This design was run with a modified .lib file in place of the original IHP SG13G2 PDK's. Gate delays, capacitances and power were changed (see the excerpt below), so these are not the results of the original IHP SG13G2. The PDK's .lef, .gds and wire RC files are unchanged.

==> config.mk <==
export PLATFORM = ihp-sg13g2
export DESIGN_NAME = lm_sm_sequencer_flat
export DESIGN_NICKNAME = d
export VERILOG_FILES = /design/src/rtl/lm_sm_sequencer_if.sv /design/src/rtl/lm_sm_sequencer.sv /design/src/flat_wrapper.sv
export SDC_FILE = /design/constraint.sdc
export NUM_CORES = 1
export LEC_CHECK = 0
export BUFFER_PORTS_ARGS = -buffer_cell sg13g2_buf_2
export CAP_MARGIN = 15
export CORE_AREA = 18 18 107 110
export CTS_CLUSTER_SIZE = 7
export DETAILED_ROUTE_END_ITERATION = 6
export DIE_AREA = 0 0 125 128
export LIB_FILES = /design/modified/sg13g2_stdcell_typ_1p20V_25C.lib
export MAX_ROUTING_LAYER = Metal4
export PLACE_DENSITY = 0.84
export SLEW_MARGIN = 40
export SYNTH_ARGS = -nofsm -noshare
export SYNTH_HDL_FRONTEND = slang
export SYNTH_SLANG_ARGS = --single-unit
==> constraint.sdc <==
create_clock -name Clock -period 1.15 [get_ports Clock]
set_input_delay 0.115 -clock Clock [delete_from_list [all_inputs] [get_ports Clock]]
set_output_delay 0.115 -clock Clock [all_outputs]
set_load 0.005 [all_outputs]
==> src/rtl/lm_sm_sequencer_if.sv <==
// -----------------------------------------------------------------------------
// lm_sm_sequencer_if
//
// Bundles the control, memory and register-file signals of the load-multiple /
// store-multiple sequencer. Clock and Reset are kept outside the interface.
//
// Signal summary (direction as seen from the sequencer, i.e. the slave port):
//   Start        in   request to begin a sequence (sampled only in IDLE)
//   Mode         in   0 = LM (memory -> registers), 1 = SM (registers -> memory)
//   Mask         in   register-select mask, bit i selects Ri
//   Base         in   first memory address
//   Mem_Addr     out  current memory address
//   Mem_Read     out  LM read request
//   Mem_Write    out  SM write request
//   Mem_Data_Out out  SM write data
//   Mem_Data_In  in   LM read data, valid while Mem_Ready is high
//   Mem_Ready    in   memory completes the current request this cycle
//   Address_A    out  register-file read address (SM)
//   Data_A       in   register-file read data (combinational from Address_A)
//   Address_C    out  register-file write address (LM)
//   Data_C       out  register-file write data (LM)
//   Write        out  register-file write enable
//   Busy         out  high while a sequence is in progress (XFER, DONE)
//   Done         out  one-cycle completion pulse
//
// Modports:
//   master - control FSM / memory / register-file side
//   slave  - the sequencer itself
// -----------------------------------------------------------------------------
interface lm_sm_sequencer_if #(
  parameter int DATA_W = 16
);

  // Control side
  logic              Start;
  logic              Mode;
  logic [7:0]        Mask;
  logic [DATA_W-1:0] Base;
  logic              Busy;
  logic              Done;

  // Data-memory side
  logic [DATA_W-1:0] Mem_Addr;
  logic              Mem_Read;
  logic              Mem_Write;
  logic [DATA_W-1:0] Mem_Data_Out;
  logic [DATA_W-1:0] Mem_Data_In;
  logic              Mem_Ready;

  // Register-file side
  logic [2:0]        Address_A;
  logic [DATA_W-1:0] Data_A;
  logic [2:0]        Address_C;
  logic [DATA_W-1:0] Data_C;
  logic              Write;

  modport master (
    output Start,
    output Mode,
    output Mask,
    output Base,
    output Mem_Data_In,
    output Mem_Ready,
    output Data_A,
    input  Busy,
    input  Done,
    input  Mem_Addr,
    input  Mem_Read,
    input  Mem_Write,
    input  Mem_Data_Out,
    input  Address_A,
    input  Address_C,
    input  Data_C,
    input  Write
  );

  modport slave (
    input  Start,
    input  Mode,
    input  Mask,
    input  Base,
    input  Mem_Data_In,
    input  Mem_Ready,
    input  Data_A,
    output Busy,
    output Done,
    output Mem_Addr,
    output Mem_Read,
    output Mem_Write,
    output Mem_Data_Out,
    output Address_A,
    output Address_C,
    output Data_C,
    output Write
  );

endinterface

==> src/rtl/lm_sm_sequencer.sv <==
// -----------------------------------------------------------------------------
// lm_sm_sequencer
//
// Multi-cycle load-multiple / store-multiple sequencer for the IITB RISC
// datapath. On an accepted Start it latches an 8-bit register mask, a base
// address and the transfer direction, then walks the mask from R0 to R7,
// issuing one memory transfer per selected register at consecutive addresses.
//
//   LM (Mode=0): memory -> register file via Address_C / Data_C / Write.
//   SM (Mode=1): register file -> memory via Address_A / Data_A.
//
// A request is held on the memory bus until Mem_Ready completes it; each
// Mem_Ready=0 cycle simply stalls the sequence.
//
// Ports:
//   Clock  in  rising-edge clock
//   Reset  in  asynchronous, active-high reset; forces IDLE and all outputs 0
//   bus        lm_sm_sequencer_if.slave (control, memory, register-file signals)
//
// All outputs are combinational from the state registers and the memory /
// register-file inputs; there is no output pipeline register.
// -----------------------------------------------------------------------------
module lm_sm_sequencer #(
  parameter int DATA_W = 16
) (
  input  logic                  Clock,
  input  logic                  Reset,
  lm_sm_sequencer_if.slave      bus
);

  typedef enum logic [1:0] {
    IDLE = 2'd0,
    XFER = 2'd1,
    DONE = 2'd2
  } state_t;

  state_t            state_q, state_d;
  logic [7:0]        pend_q,  pend_d;   // registers still to transfer
  logic [DATA_W-1:0] addr_q,  addr_d;   // address of the current transfer
  logic              mode_q,  mode_d;   // latched direction, 1 = SM

  logic [2:0]        cur;               // register served this cycle
  logic [7:0]        cur_onehot;
  logic              last_xfer;         // cur is the only bit left in pend

  // Priority encoder: index of the lowest set bit (R0 has priority).
  // Scanning downwards lets the lowest set bit overwrite any higher one.
  function automatic logic [2:0] lowest_set(input logic [7:0] v);
    logic [2:0] idx;
    idx = 3'd0;
    for (int i = 7; i >= 0; i--) begin
      if (v[i]) begin
        idx = 3'(i);
      end
    end
    return idx;
  endfunction

  assign cur        = lowest_set(pend_q);
  assign cur_onehot = 8'b0000_0001 << cur;
  assign last_xfer  = ((pend_q & ~cur_onehot) == 8'h00);

  // State register
  always_ff @(posedge Clock or posedge Reset) begin
    if (Reset) begin
      state_q <= IDLE;
      pend_q  <= 8'h00;
      addr_q  <= '0;
      mode_q  <= 1'b0;
    end else begin
      state_q <= state_d;
      pend_q  <= pend_d;
      addr_q  <= addr_d;
      mode_q  <= mode_d;
    end
  end

  // Next-state and outputs
  always_comb begin
    state_d          = state_q;
    pend_d           = pend_q;
    addr_d           = addr_q;
    mode_d           = mode_q;

    bus.Busy         = 1'b0;
    bus.Done         = 1'b0;
    bus.Mem_Addr     = '0;
    bus.Mem_Read     = 1'b0;
    bus.Mem_Write    = 1'b0;
    bus.Mem_Data_Out = '0;
    bus.Address_A    = 3'd0;
    bus.Address_C    = 3'd0;
    bus.Data_C       = '0;
    bus.Write        = 1'b0;

    case (state_q)
      IDLE: begin
        if (bus.Start) begin
          pend_d = bus.Mask;
          addr_d = bus.Base;
          mode_d = bus.Mode;
          // An empty mask completes without touching memory or registers.
          state_d = (bus.Mask != 8'h00) ? XFER : DONE;
        end
      end

      XFER: begin
        bus.Busy     = 1'b1;
        bus.Mem_Addr = addr_q;
        if (mode_q) begin
          bus.Mem_Write    = 1'b1;
          bus.Address_A    = cur;
          bus.Mem_Data_Out = bus.Data_A;
        end else begin
          bus.Mem_Read  = 1'b1;
          bus.Address_C = cur;
          bus.Data_C    = bus.Mem_Data_In;
          // Register write only in the cycle the read data is valid.
          bus.Write     = bus.Mem_Ready;
        end
        if (bus.Mem_Ready) begin
          pend_d = pend_q & ~cur_onehot;
          // Address wraps naturally modulo 2^DATA_W.
          addr_d = addr_q + DATA_W'(1);
          if (last_xfer) begin
            state_d = DONE;
          end
        end
      end

      DONE: begin
        bus.Busy = 1'b1;
        bus.Done = 1'b1;
        state_d  = IDLE;
      end

      default: begin
        state_d = IDLE;
      end
    endcase
  end

endmodule

==> src/flat_wrapper.sv <==
// flat-port wrapper written by rule: the top's interface ports become plain ports
module lm_sm_sequencer_flat 
#(
  parameter int DATA_W = 16
)
  (Clock, Reset, bus_Start, bus_Mode, bus_Mask, bus_Base, bus_Mem_Data_In, bus_Mem_Ready, bus_Data_A, bus_Busy, bus_Done, bus_Mem_Addr, bus_Mem_Read, bus_Mem_Write, bus_Mem_Data_Out, bus_Address_A, bus_Address_C, bus_Data_C, bus_Write);
  lm_sm_sequencer_if #(.DATA_W(DATA_W)) bus_i ();
  input  logic Clock;
  input  logic Reset;
  input wire logic [$bits(bus_i.Start)-1:0] bus_Start;
  input wire logic [$bits(bus_i.Mode)-1:0] bus_Mode;
  input wire logic [$bits(bus_i.Mask)-1:0] bus_Mask;
  input wire logic [$bits(bus_i.Base)-1:0] bus_Base;
  input wire logic [$bits(bus_i.Mem_Data_In)-1:0] bus_Mem_Data_In;
  input wire logic [$bits(bus_i.Mem_Ready)-1:0] bus_Mem_Ready;
  input wire logic [$bits(bus_i.Data_A)-1:0] bus_Data_A;
  output wire logic [$bits(bus_i.Busy)-1:0] bus_Busy;
  output wire logic [$bits(bus_i.Done)-1:0] bus_Done;
  output wire logic [$bits(bus_i.Mem_Addr)-1:0] bus_Mem_Addr;
  output wire logic [$bits(bus_i.Mem_Read)-1:0] bus_Mem_Read;
  output wire logic [$bits(bus_i.Mem_Write)-1:0] bus_Mem_Write;
  output wire logic [$bits(bus_i.Mem_Data_Out)-1:0] bus_Mem_Data_Out;
  output wire logic [$bits(bus_i.Address_A)-1:0] bus_Address_A;
  output wire logic [$bits(bus_i.Address_C)-1:0] bus_Address_C;
  output wire logic [$bits(bus_i.Data_C)-1:0] bus_Data_C;
  output wire logic [$bits(bus_i.Write)-1:0] bus_Write;
  assign bus_i.Start = bus_Start;
  assign bus_i.Mode = bus_Mode;
  assign bus_i.Mask = bus_Mask;
  assign bus_i.Base = bus_Base;
  assign bus_i.Mem_Data_In = bus_Mem_Data_In;
  assign bus_i.Mem_Ready = bus_Mem_Ready;
  assign bus_i.Data_A = bus_Data_A;
  assign bus_Busy = bus_i.Busy;
  assign bus_Done = bus_i.Done;
  assign bus_Mem_Addr = bus_i.Mem_Addr;
  assign bus_Mem_Read = bus_i.Mem_Read;
  assign bus_Mem_Write = bus_i.Mem_Write;
  assign bus_Mem_Data_Out = bus_i.Mem_Data_Out;
  assign bus_Address_A = bus_i.Address_A;
  assign bus_Address_C = bus_i.Address_C;
  assign bus_Data_C = bus_i.Data_C;
  assign bus_Write = bus_i.Write;
  lm_sm_sequencer #(.DATA_W(DATA_W)) u_core (.Clock(Clock), .Reset(Reset), .bus(bus_i));
endmodule
==> ihp-sg13g2_excerpts/config.mk <==
# From ihp-sg13g2/config.mk (excerpt)
# The design's config.mk overrides what is set with ?=.
export DONT_USE_CELLS += \
sg13g2_lgcp_1 \
sg13g2_sighold \
sg13g2_slgcp_1 \
sg13g2_dfrbp_2
export IO_PLACER_V ?= Metal2
export IO_PLACER_H ?= Metal3
export MIN_ROUTING_LAYER    ?= Metal2
export MAX_ROUTING_LAYER    ?= Metal5
==> ihp-sg13g2_excerpts/tech.lef <==
# From ihp-sg13g2/lef/sg13g2_tech.lef (excerpt)
LAYER Metal1
  TYPE ROUTING ;
  DIRECTION HORIZONTAL ;
  PITCH 0.42 ;
  WIDTH 0.16 ;
END Metal1
LAYER Metal2
  TYPE ROUTING ;
  DIRECTION VERTICAL ;
  PITCH 0.48 ;
  WIDTH 0.20 ;
END Metal2
LAYER Metal3
  TYPE ROUTING ;
  DIRECTION HORIZONTAL ;
  PITCH 0.42 ;
  WIDTH 0.20 ;
END Metal3
LAYER Metal4
  TYPE ROUTING ;
  DIRECTION VERTICAL ;
  PITCH 0.48 ;
  WIDTH 0.20 ;
END Metal4
LAYER Metal5
  TYPE ROUTING ;
  DIRECTION HORIZONTAL ;
  PITCH 0.42 ;
  WIDTH 0.20 ;
END Metal5
# From ihp-sg13g2/lef/sg13g2_stdcell.lef (excerpt)
SITE CoreSite
  CLASS CORE ;
  SIZE 0.48 BY 3.78 ;
END CoreSite
==> ihp-sg13g2_excerpts/setRC.tcl <==
# From ihp-sg13g2/setRC.tcl (excerpt)
# kohm/um and pF/um, for estimates until the routed wires are extracted.
set_layer_rc -layer Metal2 -resistance 2.53519E-03 -capacitance 1.69121E-04
set_layer_rc -layer Metal3 -resistance 1.54329E-03 -capacitance 1.82832E-04
set_layer_rc -layer Metal4 -resistance 6.31424E-04 -capacitance 1.66454E-04
set_layer_rc -layer Metal5 -resistance 6.84051E-04 -capacitance 8.57431E-05
set_wire_rc -signal -resistance 2.07259E-03 -capacitance 1.73072E-04
set_wire_rc -clock -resistance 2.48603E-03 -capacitance 1.44812E-04
==> ihp-sg13g2_excerpts/modified/cells.lib <==
/* modified .lib: these are not the original PDK's values */
/* An excerpt, not the whole library; the values are the modified ones that the flow read. Cells:
   for some kinds of gate, the type with the most instances after synthesis of the first run. It
   also covers part of the worst setup path after layout of the first run. Some of that path's arcs
   have their delay table, with only the index points near the path's slews and loads. Further
   tables are examples, with their first few index points only. Everything else is left out. */
/* /design/modified/sg13g2_stdcell_typ_1p20V_25C.lib (modified) */
library (sg13g2_stdcell_typ_1p20V_25C) {
  delay_model : table_lookup;
  capacitive_load_unit (1,pf);
  leakage_power_unit : "1pW";
  time_unit : "1ns";
  voltage_unit : "1V";
  nom_voltage : 1.2;
  power_lut_template (POWER_7x7ds1) {
    variable_1 : input_transition_time;
    variable_2 : total_output_net_capacitance;
  }
  lu_table_template (TIMING_DELAY_7x7ds1) {
    variable_1 : input_net_transition;
    variable_2 : total_output_net_capacitance;
  }
  power_lut_template (passive_POWER_7x1ds1) {
    variable_1 : input_transition_time;
  }
  cell (sg13g2_a21oi_1) {
    area : 9.072;
    cell_leakage_power : 125.925;
    pin (Y) {
      direction : "output";
      function : "!((A1*A2)+B1)";
      timing () {
        related_pin : "A1";
        timing_sense : negative_unate;
        timing_type : combinational;
        cell_rise (TIMING_DELAY_7x7ds1) {
          index_1 ("0.0186, 0.0966, 0.174");
          index_2 ("0.001, 0.0234, 0.039");
          values ( \
            "0.0478484, 0.182277, 0.274111", \
            "0.0741008, 0.215385, 0.307651", \
            "0.0884713, 0.243221, 0.336661" \
          );
        }
      }
    }
    pin (A1) {
      direction : "input";
      capacitance : 0.00349615;
    }
    pin (A2) {
      direction : "input";
      capacitance : 0.00353741;
    }
    pin (B1) {
      direction : "input";
      capacitance : 0.00333882;
    }
  }
  cell (sg13g2_and2_1) {
    area : 9.072;
    cell_leakage_power : 177.517;
    pin (X) {
      direction : "output";
      function : "(A*B)";
      timing () {
        related_pin : "B";
        timing_sense : positive_unate;
        timing_type : combinational;
        cell_rise (TIMING_DELAY_7x7ds1) {
          index_1 ("0.0186, 0.0966, 0.174");
          index_2 ("0.001, 0.0234, 0.039");
          values ( \
            "0.0481878, 0.0950008, 0.124642", \
            "0.0692118, 0.116562, 0.146241", \
            "0.0835448, 0.131709, 0.161427" \
          );
        }
      }
      internal_power () {
        related_pin : "B";
        rise_power (POWER_7x7ds1) {
          index_1 ("0.0186, 0.0966");
          index_2 ("0.001, 0.0234");
          values ( \
            "0.00882037, 0.00927466", \
            "0.00854209, 0.00894876" \
          );
        }
      }
    }
    pin (A) {
      direction : "input";
      capacitance : 0.00216118;
    }
    pin (B) {
      direction : "input";
      capacitance : 0.0021557;
    }
  }
  cell (sg13g2_buf_1) {
    area : 7.2576;
    cell_leakage_power : 185.333;
    pin (X) {
      direction : "output";
      function : "A";
    }
    pin (A) {
      direction : "input";
      capacitance : 0.00251236;
    }
  }
  cell (sg13g2_buf_2) {
    area : 9.072;
    pin (X) {
      direction : "output";
      function : "A";
      timing () {
        related_pin : "A";
        timing_sense : positive_unate;
        timing_type : combinational;
        cell_rise (TIMING_DELAY_7x7ds1) {
          index_1 ("0.0186, 0.0966");
          index_2 ("0.001, 0.0468");
          values ( \
            "0.0426119, 0.0959135", \
            "0.0710664, 0.125189" \
          );
        }
      }
    }
    pin (A) {
      direction : "input";
      capacitance : 0.00290738;
    }
  }
  cell (sg13g2_dfrbpq_1) {
    area : 48.9888;
    cell_leakage_power : 648.355;
    pin (Q) {
      direction : "output";
      function : "IQ";
    }
    pin (CLK) {
      direction : "input";
      capacitance : 0.00318513;
      internal_power () {
        rise_power (passive_POWER_7x1ds1) {
          index_1 ("0.0186, 0.0966, 0.174");
          values ( \
            "0.00961072, 0.00927463, 0.0092976" \
          );
        }
      }
    }
    pin (D) {
      direction : "input";
      capacitance : 0.00163256;
    }
    pin (RESET_B) {
      direction : "input";
      capacitance : 0.00584966;
    }
    ff (IQ,IQN) {
      clear : "RESET_B'";
      clocked_on : "CLK";
      next_state : "D";
    }
  }
  cell (sg13g2_dfrbpq_2) {
    area : 50.8032;
    pin (Q) {
      direction : "output";
      function : "IQ";
      timing () {
        related_pin : "CLK";
        timing_sense : non_unate;
        timing_type : rising_edge;
        cell_fall (TIMING_DELAY_7x7ds1) {
          index_1 ("0.0186, 0.0966");
          index_2 ("0.001, 0.0468");
          values ( \
            "0.168464, 0.231461", \
            "0.206417, 0.269341" \
          );
        }
      }
    }
    pin (CLK) {
      direction : "input";
      capacitance : 0.00319592;
    }
    pin (D) {
      direction : "input";
      capacitance : 0.00163677;
    }
    pin (RESET_B) {
      direction : "input";
      capacitance : 0.00590033;
    }
    ff (IQ,IQN) {
      clear : "RESET_B'";
      clocked_on : "CLK";
      next_state : "D";
    }
  }
  cell (sg13g2_inv_1) {
    area : 5.4432;
    cell_leakage_power : 75.6038;
    pin (Y) {
      direction : "output";
      function : "!(A)";
      timing () {
        related_pin : "A";
        timing_sense : negative_unate;
        timing_type : combinational;
        cell_rise (TIMING_DELAY_7x7ds1) {
          index_1 ("0.0186, 0.0966");
          index_2 ("0.001, 0.0234");
          values ( \
            "0.0148066, 0.0611258", \
            "0.02868, 0.0917129" \
          );
        }
      }
    }
    pin (A) {
      direction : "input";
      capacitance : 0.0025807;
    }
  }
  cell (sg13g2_mux2_1) {
    area : 18.144;
    cell_leakage_power : 325.167;
    pin (X) {
      direction : "output";
      function : "(!S*A0)+(S*A1)";
      timing () {
        related_pin : "A0";
        timing_sense : positive_unate;
        timing_type : combinational;
        cell_rise (TIMING_DELAY_7x7ds1) {
          index_1 ("0.0186, 0.0966");
          index_2 ("0.001, 0.0234, 0.039");
          values ( \
            "0.0777625, 0.147273, 0.190965", \
            "0.112718, 0.182556, 0.226343" \
          );
        }
      }
    }
    pin (A0) {
      direction : "input";
      capacitance : 0.00247469;
    }
    pin (A1) {
      direction : "input";
      capacitance : 0.0025673;
    }
    pin (S) {
      direction : "input";
      capacitance : 0.00449478;
    }
  }
  cell (sg13g2_nand2_1) {
    area : 7.2576;
    cell_leakage_power : 72.3086;
    pin (Y) {
      direction : "output";
      function : "!(A*B)";
    }
    pin (A) {
      direction : "input";
      capacitance : 0.00308795;
    }
    pin (B) {
      direction : "input";
      capacitance : 0.00318659;
    }
  }
  cell (sg13g2_nand2b_1) {
    area : 9.072;
    pin (Y) {
      direction : "output";
      function : "!(!A_N*B)";
      timing () {
        related_pin : "A_N";
        timing_sense : positive_unate;
        timing_type : combinational;
        cell_fall (TIMING_DELAY_7x7ds1) {
          index_1 ("0.0186, 0.0966");
          index_2 ("0.001, 0.0234, 0.039");
          values ( \
            "0.0494937, 0.125362, 0.175984", \
            "0.0749379, 0.151275, 0.202019" \
          );
        }
      }
    }
    pin (A_N) {
      direction : "input";
      capacitance : 0.00239913;
    }
    pin (B) {
      direction : "input";
      capacitance : 0.00323715;
    }
  }
  cell (sg13g2_nor2_1) {
    area : 7.2576;
    cell_leakage_power : 104.484;
    pin (Y) {
      direction : "output";
      function : "!(A+B)";
      timing () {
        related_pin : "A";
        timing_sense : negative_unate;
        timing_type : combinational;
        cell_rise (TIMING_DELAY_7x7ds1) {
          index_1 ("0.0186, 0.0966, 0.174");
          index_2 ("0.001, 0.0234, 0.039");
          values ( \
            "0.0373336, 0.153896, 0.233799", \
            "0.0583934, 0.181596, 0.261768", \
            "0.0698365, 0.205764, 0.286959" \
          );
        }
      }
    }
    pin (A) {
      direction : "input";
      capacitance : 0.00331434;
    }
    pin (B) {
      direction : "input";
      capacitance : 0.00318178;
    }
  }
  cell (sg13g2_o21ai_1) {
    area : 9.072;
    cell_leakage_power : 125.374;
    pin (Y) {
      direction : "output";
      function : "!((A1+A2)*B1)";
      timing () {
        related_pin : "A1";
        timing_sense : negative_unate;
        timing_type : combinational;
        cell_rise (TIMING_DELAY_7x7ds1) {
          index_1 ("0.0186, 0.0966, 0.174");
          index_2 ("0.001, 0.0234, 0.039");
          values ( \
            "0.0594889, 0.199028, 0.294576", \
            "0.08486, 0.227868, 0.323668", \
            "0.101357, 0.252551, 0.348701" \
          );
        }
      }
      internal_power () {
        related_pin : "B1";
        rise_power (POWER_7x7ds1) {
          index_1 ("0.0186, 0.0966, 0.174");
          index_2 ("0.001, 0.0234");
          values ( \
            "0.00179519, 0.00233957", \
            "0.00163261, 0.00208938", \
            "0.00178979, 0.00193604" \
          );
        }
      }
    }
    pin (A1) {
      direction : "input";
      capacitance : 0.00289953;
    }
    pin (A2) {
      direction : "input";
      capacitance : 0.00287292;
    }
    pin (B1) {
      direction : "input";
      capacitance : 0.00276028;
    }
  }
  cell (sg13g2_or2_1) {
    area : 9.072;
    cell_leakage_power : 114.895;
    pin (X) {
      direction : "output";
      function : "(A+B)";
      timing () {
        related_pin : "B";
        timing_sense : positive_unate;
        timing_type : combinational;
        cell_fall (TIMING_DELAY_7x7ds1) {
          index_1 ("0.0186, 0.0966");
          index_2 ("0.001, 0.0234");
          values ( \
            "0.0550504, 0.0965088", \
            "0.0755053, 0.117517" \
          );
        }
      }
    }
    pin (A) {
      direction : "input";
      capacitance : 0.00202437;
    }
    pin (B) {
      direction : "input";
      capacitance : 0.00188364;
    }
  }
}
The following results are with the modified .lib, not the original.
# Cells and area after synthesis of the first run, for the excerpt's cell types

Cells by type:

| library cell                  | number | area of all instances (um^2) |
|---|---|---|
| and2_1                        | 44     | 399.2 |
| o21ai_1                       | 30     | 272.2 |
| dfrbpq_1                      | 27     | 1322.7 |
| nor2_1                        | 27     | 196.0 |
| inv_1                         | 22     | 119.8 |
| a21oi_1                       | 17     | 154.2 |
| buf_1                         | 14     | 101.6 |
| nand2_1                       | 11     | 79.8 |
| nand2b_1                      | 8      | 72.6 |
| mux2_1                        | 5      | 90.7 |
| or2_1                         | 4      | 36.3 |
| buf_2                         | 3      | 27.2 |
| types not in the excerpt (17) | 70     | 796.1 |
| total                         | 282    | 3668.3 |

# Slew, load and delay along the final worst setup path of the first run

Loads are pin plus wire capacitance. Wire resistance can move a delay away from a plain table lookup.

Path type: reg2out
Clock arrival at the launching flip-flop: 0.1499 ns

Arcs:

| library cell | arc    | edges      | input wire delay (ns) | input slew (ns) | load capacitance (pF) | cell delay (ns) |
|---|---|---|---|---|---|---|
| dfrbpq_2     | CLK->Q | rise->fall | 0.0000                | 0.0396          | 0.0276                | 0.2151 |
| nand2b_1     | A_N->Y | fall->fall | 0.0001                | 0.0553          | 0.0136                | 0.1041 |
| buf_2        | A->X   | fall->fall | 0.0001                | 0.0732          | 0.0272                | 0.0926 |
| or2_1        | B->X   | fall->fall | 0.0003                | 0.0414          | 0.0177                | 0.0919 |
| inv_1        | A->Y   | fall->rise | 0.0001                | 0.0455          | 0.0122                | 0.0456 |
| buf_1        | A->X   | rise->rise | 0.0001                | 0.0433          | 0.0091                | 0.0638 |
| buf_2        | A->X   | rise->rise | 0.0001                | 0.0350          | 0.0282                | 0.0802 |
| and2_1       | B->X   | rise->rise | 0.0002                | 0.0509          | 0.0054                | 0.0662 |
| buf_2        | A->X   | rise->rise | 0.0000                | 0.0240          | 0.0101                | 0.0551 |

Data arrival time: 0.9655 ns
Data required time: 1.0350 ns
Setup slack: 0.0695 ns

The following results are with the modified .lib, not the original.
==> results of run 1 <==
[layout make-up]
class,count,area [µm²],share of cell area
Clock buffer,6,81.6,0.0166
Inverter,22,120,0.0244
Sequential cell,27,1330,0.270
Multi-Input combinational cell,215,2070,0.423
Timing Repair Buffer,149,1300,0.266
[final timing paths]
check	slack [ps]	endpoint	depth (start not counted)	from
hold reg to reg	320	u_core.addr_q[11]	2	u_core.addr_q[11]
max in group asynchronous	650	u_core.addr_q[14]	3	Reset
setup reg to reg	70	u_core.addr_q[13]	5	u_core.addr_q[2]
hold / removal	100	u_core.pend_q[4]	3	bus_Mask[4]
min in group asynchronous	230	u_core.addr_q[1]	2	Reset
setup / recovery	70	bus_Data_C[1]	8	u_core.state_q[1]
[critical path: cells and delay by family, from the launching register on]
family	cells	cell delay, ps
buf+inv	5	340
simple gates	3	260
flops	1	220
[through the flow]
step | hold WS (ps) | util
after global placement | 254 | 0.598
after detailed placement | 258 | 0.599
final | 96.3 | 0.612
after CTS | 91.4 | 0.609
after global routing | 112 | 0.612
after floorplan | 200 | -
[metal layers]
metal,vias up,global-route usage
Metal2,1078,0.229
Metal3,79,0.144
Metal5,-,-
Metal1,1271,-
Metal4,0,0.00213
[power by group through the flow]
stage | sequential [mW] | combinational (mW) | clock, mW
final | 1.97 | 2.77 | 0.360
after global routing | 2.02 | 3.09 | 0.392
after CTS | 1.95 | 2.76 | 0.370
after detailed placement | 1.96 | 2.73 | 0
after global placement | 1.94 | 2.67 | 0
after floorplan | 1.85 | 1.74 | 0
[cells in the mapped netlist]
| cell type | instances |
|---|---|
| nor4_2 | 1 |
| and3_1 | 2 |
| nor4_1 | 4 |
| a21o_1 | 6 |
| nor2_2 | 1 |
| buf_2 | 3 |
| and4_1 | 3 |
| buf_8 | 1 |
| and3_2 | 1 |
| and2_1 | 44 |
| mux2_1 | 5 |
| buf_1 | 14 |
| nand4_1 | 7 |
| nand3b_1 | 2 |
| nand2_1 | 11 |
| nor2_1 | 27 |
| a21oi_1 | 17 |
| o21ai_1 | 30 |
| a22oi_1 | 11 |
| or2_1 | 4 |
| a221oi_1 | 5 |
| nand3_1 | 7 |
| nand2b_1 | 8 |
| inv_1 | 22 |
| nor3_1 | 12 |
| dfrbpq_1 | 27 |
| nor2b_1 | 5 |
| or4_1 | 1 |
| or3_1 | 1 |
[cells by family after synthesis]
logic type	Yosys count	share of synthesized area
muxes	5	0.0247
and+or+nand+nor	141	0.351
DFF	27	0.361
buffers and inverters	40	0.0742
AOI/OAI and AO/OA	69	0.189
[cells in the final DEF, fill, tap and decap left out]
| master | synthesis | routed |
|---|---|---|
| nand4_1 | 7 | 7 |
| and3_2 | 1 | 1 |
| nand2_1 | 11 | 11 |
| nand3b_1 | 2 | 2 |
| nor3_1 | 12 | 12 |
| buf_1 | 14 | 26 |
| nand2b_1 | 8 | 8 |
| or2_1 | 4 | 4 |
| a21o_1 | 6 | 6 |
| dfrbpq_2 | 0 | 2 |
| mux2_1 | 5 | 5 |
| and3_1 | 2 | 2 |
| nor2_2 | 1 | 1 |
| nor4_2 | 1 | 1 |
| a21oi_1 | 17 | 17 |
| or4_1 | 1 | 1 |
| o21ai_1 | 30 | 30 |
| inv_1 | 22 | 22 |
| and4_1 | 3 | 3 |
| a22oi_1 | 11 | 11 |
| and2_1 | 44 | 44 |
| buf_2 | 3 | 124 |
| a221oi_1 | 5 | 5 |
| nor2_1 | 27 | 27 |
| nor4_1 | 4 | 4 |
| or3_1 | 1 | 1 |
| nor2b_1 | 5 | 5 |
| nand3_1 | 7 | 7 |
| dfrbpq_1 | 27 | 25 |
| buf_4 | 0 | 5 |
[state kept, by name, indices dropped and copies added, names as in the netlist]
name	flops
u_core.pend_q	8
u_core.mode_q	1
u_core.state_q	2
u_core.addr_q	16
[what timing repair did]
item / in CTS / in global routing
endpoints found under the hold margin: 0 / 0
gates resized for setup: 0 / 4
setup endpoints to repair: 0 / 39
hold buffers: 0 / 0
setup buffers: 0 / 2
==> impl_metrics.yaml, run 1 <==
run_status:
  outcome: "completed"
finish:
  diodes: 0
  stdcell_area_um2: 4910
  final_cells: 419
  drive_above_1_share: 0.320
  syn2layout_area_growth_pct: 33.7
  fillers: 465
  fin_nets: 481
sta:
  finalClockSkew_ps: 2.06
  drv_slew: 0
  min_period_ps: 1080
  setup_ws_ps: 69.5
  setup_viol: 0
  max_slew_margin: 0.904
  fin_crit_sh: 0.940
  hold_viol_final: 0
  fmax_mhz: 925
  tightestPinTransition_ps: 241
  fanout_violations: 0
  rsz0062_at_grt: "no"
  tns_ps: 0
worst_hold_path:
  worstHoldPathType: "input port to flip-flop"
cts:
  cts_tree: "built"
  clk_pin_slew_ps: 40
  cts_buffer_depth: 2
  clock-sinks: 27
  cts_root_buffer: "buf_4"
  numCtsBuffers: 5
  clk_latency_ps: 150
  htreeDepth: 2
drt:
  top_layer_used: "Metal4"
  drt_first_iter_violations: 175
  wl_metal3_um: 5230
  drc: 0
  wl_per_cell_um: 26.3
  wl_metal2_um: 5440
  antenna_left: 0
  vias_per_cell: 5.79
  drt-pass1-iter-count: 4
  wl_metal4_um: 333
  wirelength_um: 11000
  vias: 2428
logic_synthesis:
  ys_warn_count: 1
  yosysSeqAreaShare: 0.361
  synth_area_leaders: "dfrbpq_1, and2_1, o21ai_1"
  synth_nets: 343
  syn_area_um2: 3670
  yosys.area.top_type: "dfrbpq_1"
  synth-seq-cells: 27
  synthCells: 282
  yosysUniqueCellTypes: 29
  post_synth.cell_area_avg_um2: 13.0
  synth_top_area_frac: 0.361
global_routing:
  grt.overflow.total: 0
  grt_pass1_wl_um: 16300
  grt_antenna_before_repair: 0
  grt_max_degree: 9
  grt_usage: 0.127
  grt_pass1_vias: 2406
power:
  switchingPower_mw: 2.12
  power_leakage_nw: 231
  power_frac_comb: 0.543
  power_density_nw_per_um2: 1040
  power.share.switching: 0.416
  p_int_mw: 2.98
  clock_power_share: 0.071
  peakVddDrop_mv: 10.8
  p_seq_frac: 0.387
  finalPower_mw: 5.10
placement:
  placedCellCount: 411
  hpwlAfterDp_um: 9100
  place_area_um2: 4800
  portBuffers: 119
  gp_congestion: 0.808
  dp_worst_setup_slack_ps: 94.3
floorplanning:
  taps: 0
  design.core.area_um2: 8010
  die-area_um2: 16000
  die_w_um: 125
  ios: 120
  row_count: 24
  fp.dieH_um: 128
  start_util: 0.458
worst_setup_path:
  cpPeakStageDelay_ps: 220
  cp-end-kind: "primary output"
  critPathMostFrequentCell: "buf_2"
  startpoint_type: "flip-flop"
  cp.arrival_ps: 970
  worstPathMaxFanout: 8
  criticalPathCategory: "flip-flop to primary output"
  crit_required_ps: 1030
  crit_chain: "nand2b_1 -> buf_2 -> or2_1 -> inv_1 -> buf_1 -> buf_2 -> and2_1 -> buf_2"
  slowest_stage: "dfrbpq_2"
run:
  drv_cap: 0
Note: power is estimated with default switching activity, not from simulation.
==> run 2, diff against run 1 <==
Settings changed: GPL_TIMING_DRIVEN set to 0.
The following results are with the modified .lib, not the original.
==> run 2 against run 1 <==
  * Clock power hardly changed
  * Setup slack lost 27 ps
  * Register-to-register slack lost 20 ps
  * Utilization rose by 2.8 points
  * Highest routed layer unchanged
  * Final cell count is 3.8% higher
  * Largest cell class unchanged
  * Sequential cell count is the same
  * Clock-buffer cell count did not move
  * Combinational power increased by 9.4%
  * Clock skew is 4.7 ps higher
  * Critical path type unchanged
  * Via count is 5.5% higher
  * Total power rose by 4.4%
  * Critical endpoint is now bus_Address_A[1]
==> impl_metrics.yaml, run 2 (synthesis gave the netlist of run 1 again) <==
sta:
  tns_ps: 0
  finalClockSkew_ps: 6.71
  max_slew_margin: 0.909
  min_period_ps: 1110
  tightestPinTransition_ps: 229
  whs_ps: 107
  rsz0062_at_grt: "yes"
  setup_viol: 0
  drv_slew: 0
  hold_viol_final: 0
  fin_crit_sh: 0.963
  fmax_mhz: 903
  fanout_violations: 0
worst_setup_path:
  cp.arrival_ps: 990
  startpoint_type: "flip-flop"
  r2r-start: "u_core.state_q[0]"
  rrSetupSlack_ps: 50
  crit_required_ps: 1030
  worstPathMaxFanout: 8
  reg2reg_depth: 8
  criticalPathCategory: "flip-flop to primary output"
  cp-end-kind: "primary output"
  reg2reg_to: "u_core.addr_q[15]"
global_routing:
  grt_antenna_before_repair: 0
  grt.overflow.total: 0
  grt_usage: 0.135
  grt_max_degree: 9
  grt_pass1_wl_um: 17400
  grt_pass1_vias: 2472
drt:
  drc: 0
  drt-pass1-iter-count: 4
  vias_per_cell: 5.89
  wl_per_cell_um: 26.7
  drt_first_iter_violations: 180
  wirelength_um: 11600
  vias: 2562
  antenna_left: 0
floorplanning:
  row_count: 24
  die-area_um2: 16000
  design.core.area_um2: 8010
  start_util: 0.458
  fp.dieH_um: 128
  die_w_um: 125
  taps: 0
  ios: 120
finish:
  syn2layout_area_growth_pct: 39.8
  fin_nets: 497
  largest-register: "u_core.addr_q"
  top_regs: "u_core.addr_q (16), u_core.pend_q (8), u_core.state_q (2)"
  most-common-layout-cells: "buf_2, and2_1, o21ai_1"
  diodes: 0
  final_common_cell: "buf_2"
  final_cells: 435
  drive_above_1_share: 0.352
  fin_util: 0.640
  largest_reg_flops: 16
power:
  power_density_nw_per_um2: 1040
  finalPower_mw: 5.33
  power_leakage_nw: 229
  peakVddDrop_mv: 19.3
cts:
  clock-sinks: 27
  numCtsBuffers: 5
  htreeDepth: 2
  clk_pin_slew_ps: 40
  cts_root_buffer: "buf_4"
  clk_latency_ps: 150
  cts_buffer_depth: 2
  holdBufCountCts: 0
  cts_tree: "built"
run:
  drv_cap: 0
worst_hold_path:
  worstHoldPathType: "input port to flip-flop"
  min_delay_path_depth: 3
  min_from: "bus_Mask[1]"
  hold_end: "u_core.pend_q[1]"
run_status:
  outcome: "completed"
placement:
  gp_congestion: 0.800
  hpwlAfterDp_um: 9710
  portBuffers: 119
  placedCellCount: 421
## run 2: cell count changes in the layout (fill, tap and decap cells not counted), moves of 2 or more
cell,delta
buf_1,+2
buf_2,+6
buf_4,+6
buf_8,+2
## run 2: worst max-delay path, cell delays in order (launching register included)
cell and delay, ps:
dfrbpq_1 180, buf_2 60, buf_4 80, inv_2 60
nor2_2 70, and2_1 80, buf_1 70, buf_4 80
nor2b_1 90, buf_2 70
## run 2: how the worst max path moves through the flow
stage | start | end | slack [ps] | depth (start not counted)
after floorplan | u_core.addr_q[2] | u_core.addr_q[13] | 160 | 7
after global placement | u_core.state_q[0] | u_core.addr_q[15] | 70 | 6
after detailed placement | u_core.state_q[0] | u_core.pend_q[5] | -120 | 8
after CTS | u_core.state_q[0] | bus_Data_C[8] | 10 | 11
after global routing | u_core.state_q[0] | u_core.addr_q[4] | -40 | 9
final | u_core.state_q[0] | bus_Address_A[1] | 40 | 9
## run 2: power by group
part	internal (mW)	switching [mW]	total, mW
clock	0.134	0.223	0.357
sequential	1.63	0.315	1.95
combinational	1.35	1.67	3.03
## run 2: layout make-up
type / count / area, µm²
Fill cell: 442 / 2880
Multi-Input combinational cell: 215 / 2090
Timing Repair Buffer: 148 / 1360
Sequential cell: 27 / 1330
Buffer: 17 / 147
Inverter: 22 / 122
Clock buffer: 6 / 81.6
## run 2: repair_timing
action                     4_1_cts  5_1_grt
pin swaps                        1        5
setup buffers                    3        6
setup endpoints to repair       43       41
gates resized for setup         12       13
## run 2: stage by stage
step                      cell area (µm²)  worst slack [ps]
after floorplan                      3670               164
after global placement               4750              65.4
after detailed placement             4890              -117
after CTS                            5040              12.5
after global routing                 5130             -36.9
final                                5130              42.3
## run 2: routing by layer
metal   GRT usage  vias to the layer above  wire length (µm)
Metal1          -                     1300                 -
Metal5          -                        -                 0
Metal4          0                        0               565
Metal3      0.150                       99              5540
Metal2      0.251                     1163              5510
==> run 3, diff against run 2 <==
Settings changed: REMOVE_ABC_BUFFERS set to 1.
The following results are with the modified .lib, not the original.
==> run 3 against run 2 <==
  * Final cell count down 1.6%
  * First-iteration DRC count increased by 46%
  * Sequential power hardly changed
  * Combinational power grew 2%
  * Non-clock buffer count decreased by 7
  * Register-to-register slack got worse by 40 ps
  * Total power increased by 1.6%
  * Clock power barely moved
  * Cell area grew 0.11%
  * Critical path depth is 1 lower
  * Highest routed layer unchanged
==> impl_metrics.yaml, run 3 (synthesis gave the netlist of run 1 again) <==
cts:
  cts_tree: "built"
  clock-sinks: 27
  cts_buffer_depth: 2
  holdBufCountCts: 0
  clk_latency_ps: 150
  htreeDepth: 2
  cts_root_buffer: "buf_4"
  clk_pin_slew_ps: 40
  numCtsBuffers: 5
drt:
  vias: 2627
  drc: 0
  vias_per_cell: 6.14
  drt_first_iter_violations: 263
  drt-pass1-iter-count: 5
  wl_per_cell_um: 27.2
  antenna_left: 0
  wirelength_um: 11600
sta:
  rsz0062_at_grt: "yes"
  setup_viol: 0
  min_period_ps: 1140
  max_slew_margin: 0.894
  tightestPinTransition_ps: 265
  whs_ps: 102
  fanout_violations: 0
  setup_ws_ps: 11.0
  hold_viol_final: 0
  drv_slew: 0
  finalClockSkew_ps: 3.19
  fmax_mhz: 878
  fin_crit_sh: 0.990
floorplanning:
  die-area_um2: 16000
  row_count: 24
  ios: 120
  fp.dieH_um: 128
  design.core.area_um2: 8010
  start_util: 0.458
  taps: 0
  die_w_um: 125
worst_setup_path:
  reg2reg_depth: 8
  worstPathMaxFanout: 8
  worst-path-buf-inv: 3
  crit_family: "multiplexers"
  cp.arrival_ps: 1170
  crit_chain: "buf_4 -> nand2b_1 -> a21o_2 -> buf_8 -> nor2_2 -> buf_8 -> mux2_1 -> mux2_1"
  cpPeakStageDelay_ps: 210
  crit_required_ps: 1180
  path_depth: 8
  startpoint_type: "flip-flop"
  slowest_stage: "dfrbpq_2"
  cp-end-kind: "flip-flop"
  criticalPathCategory: "flip-flop to flip-flop"
placement:
  hpwlAfterDp_um: 9260
  dp_worst_setup_slack_ps: -381
  place_area_um2: 4810
  placedCellCount: 413
  portBuffers: 119
  gp_congestion: 0.747
power:
  peakVddDrop_mv: 9.95
  power_leakage_nw: 231
  power_density_nw_per_um2: 1060
finish:
  fillers: 440
  fin_util: 0.641
  final_common_cell: "buf_2"
  most-common-layout-cells: "buf_2, and2_1, o21ai_1"
  final_cells: 428
  drive_above_1_share: 0.360
  diodes: 0
  top_regs: "u_core.addr_q (16), u_core.pend_q (8), u_core.state_q (2)"
  seq_area_um2: 1320
  syn2layout_area_growth_pct: 39.9
  largest-register: "u_core.addr_q"
  stdcell_area_um2: 5130
  fin_nets: 490
  multi_input_comb_area_um2: 2100
  largest_reg_flops: 16
global_routing:
  grt_max_degree: 9
  grt_pass1_wl_um: 16800
  grt_pass1_vias: 2411
  grt.overflow.total: 0
  grt_antenna_before_repair: 0
  grt_usage: 0.132
run:
  drv_cap: 0
worst_hold_path:
  worstHoldPathType: "input port to flip-flop"
  min_delay_path_depth: 3
run_status:
  outcome: "completed"
-- run 3: metal layers --
metal | track usage | wire [µm]
Metal5 | - | 0
Metal4 | 0.00518 | 931
Metal3 | 0.160 | 5800
Metal2 | 0.221 | 4900
-- run 3: repair_timing --
item / in CTS / in global routing
pin swaps: 1 / 4
setup buffers: 3 / 12
endpoints found under the setup margin: 65 / 31
resized for setup: 26 / 17
-- run 3: through the flow --
step	power [mW]	setup TNS (ps)
after global placement	4.44	-35750
after global routing	5.80	-60.3
after floorplan	3.49	-4630
final	5.42	0
after CTS	5.20	0
after detailed placement	4.70	-8860
-- run 3: final cells by class --
cell class	instances	area share
flip-flops and latches	27	0.258
repair buffers	158	0.292
inverters	22	0.0247
clock buffers	6	0.0159
multi-input cells	215	0.409
-- run 3: where the power goes --
part           internal [mW]  switching (mW)
logic                   1.42            1.68
registers               1.63           0.321
clock network          0.134           0.226
-- run 3: worst min-delay path: stages --
cell,delay [ps]
buf_2,50
nand2_1,30
o21ai_1,30
-- run 3: final timing paths --
| check | startpoint | end | slack [ps] |
|---|---|---|---|
| min | bus_Mask[1] | u_core.pend_q[1] | 100 |
| max | u_core.state_q[0] | u_core.addr_q[15] | 10 |
| min in group asynchronous | Reset | u_core.pend_q[1] | 340 |
| min reg2reg | u_core.addr_q[7] | u_core.addr_q[7] | 300 |
| max reg2reg | u_core.state_q[0] | u_core.addr_q[15] | 10 |
| max in group asynchronous | Reset | u_core.addr_q[3] | 570 |
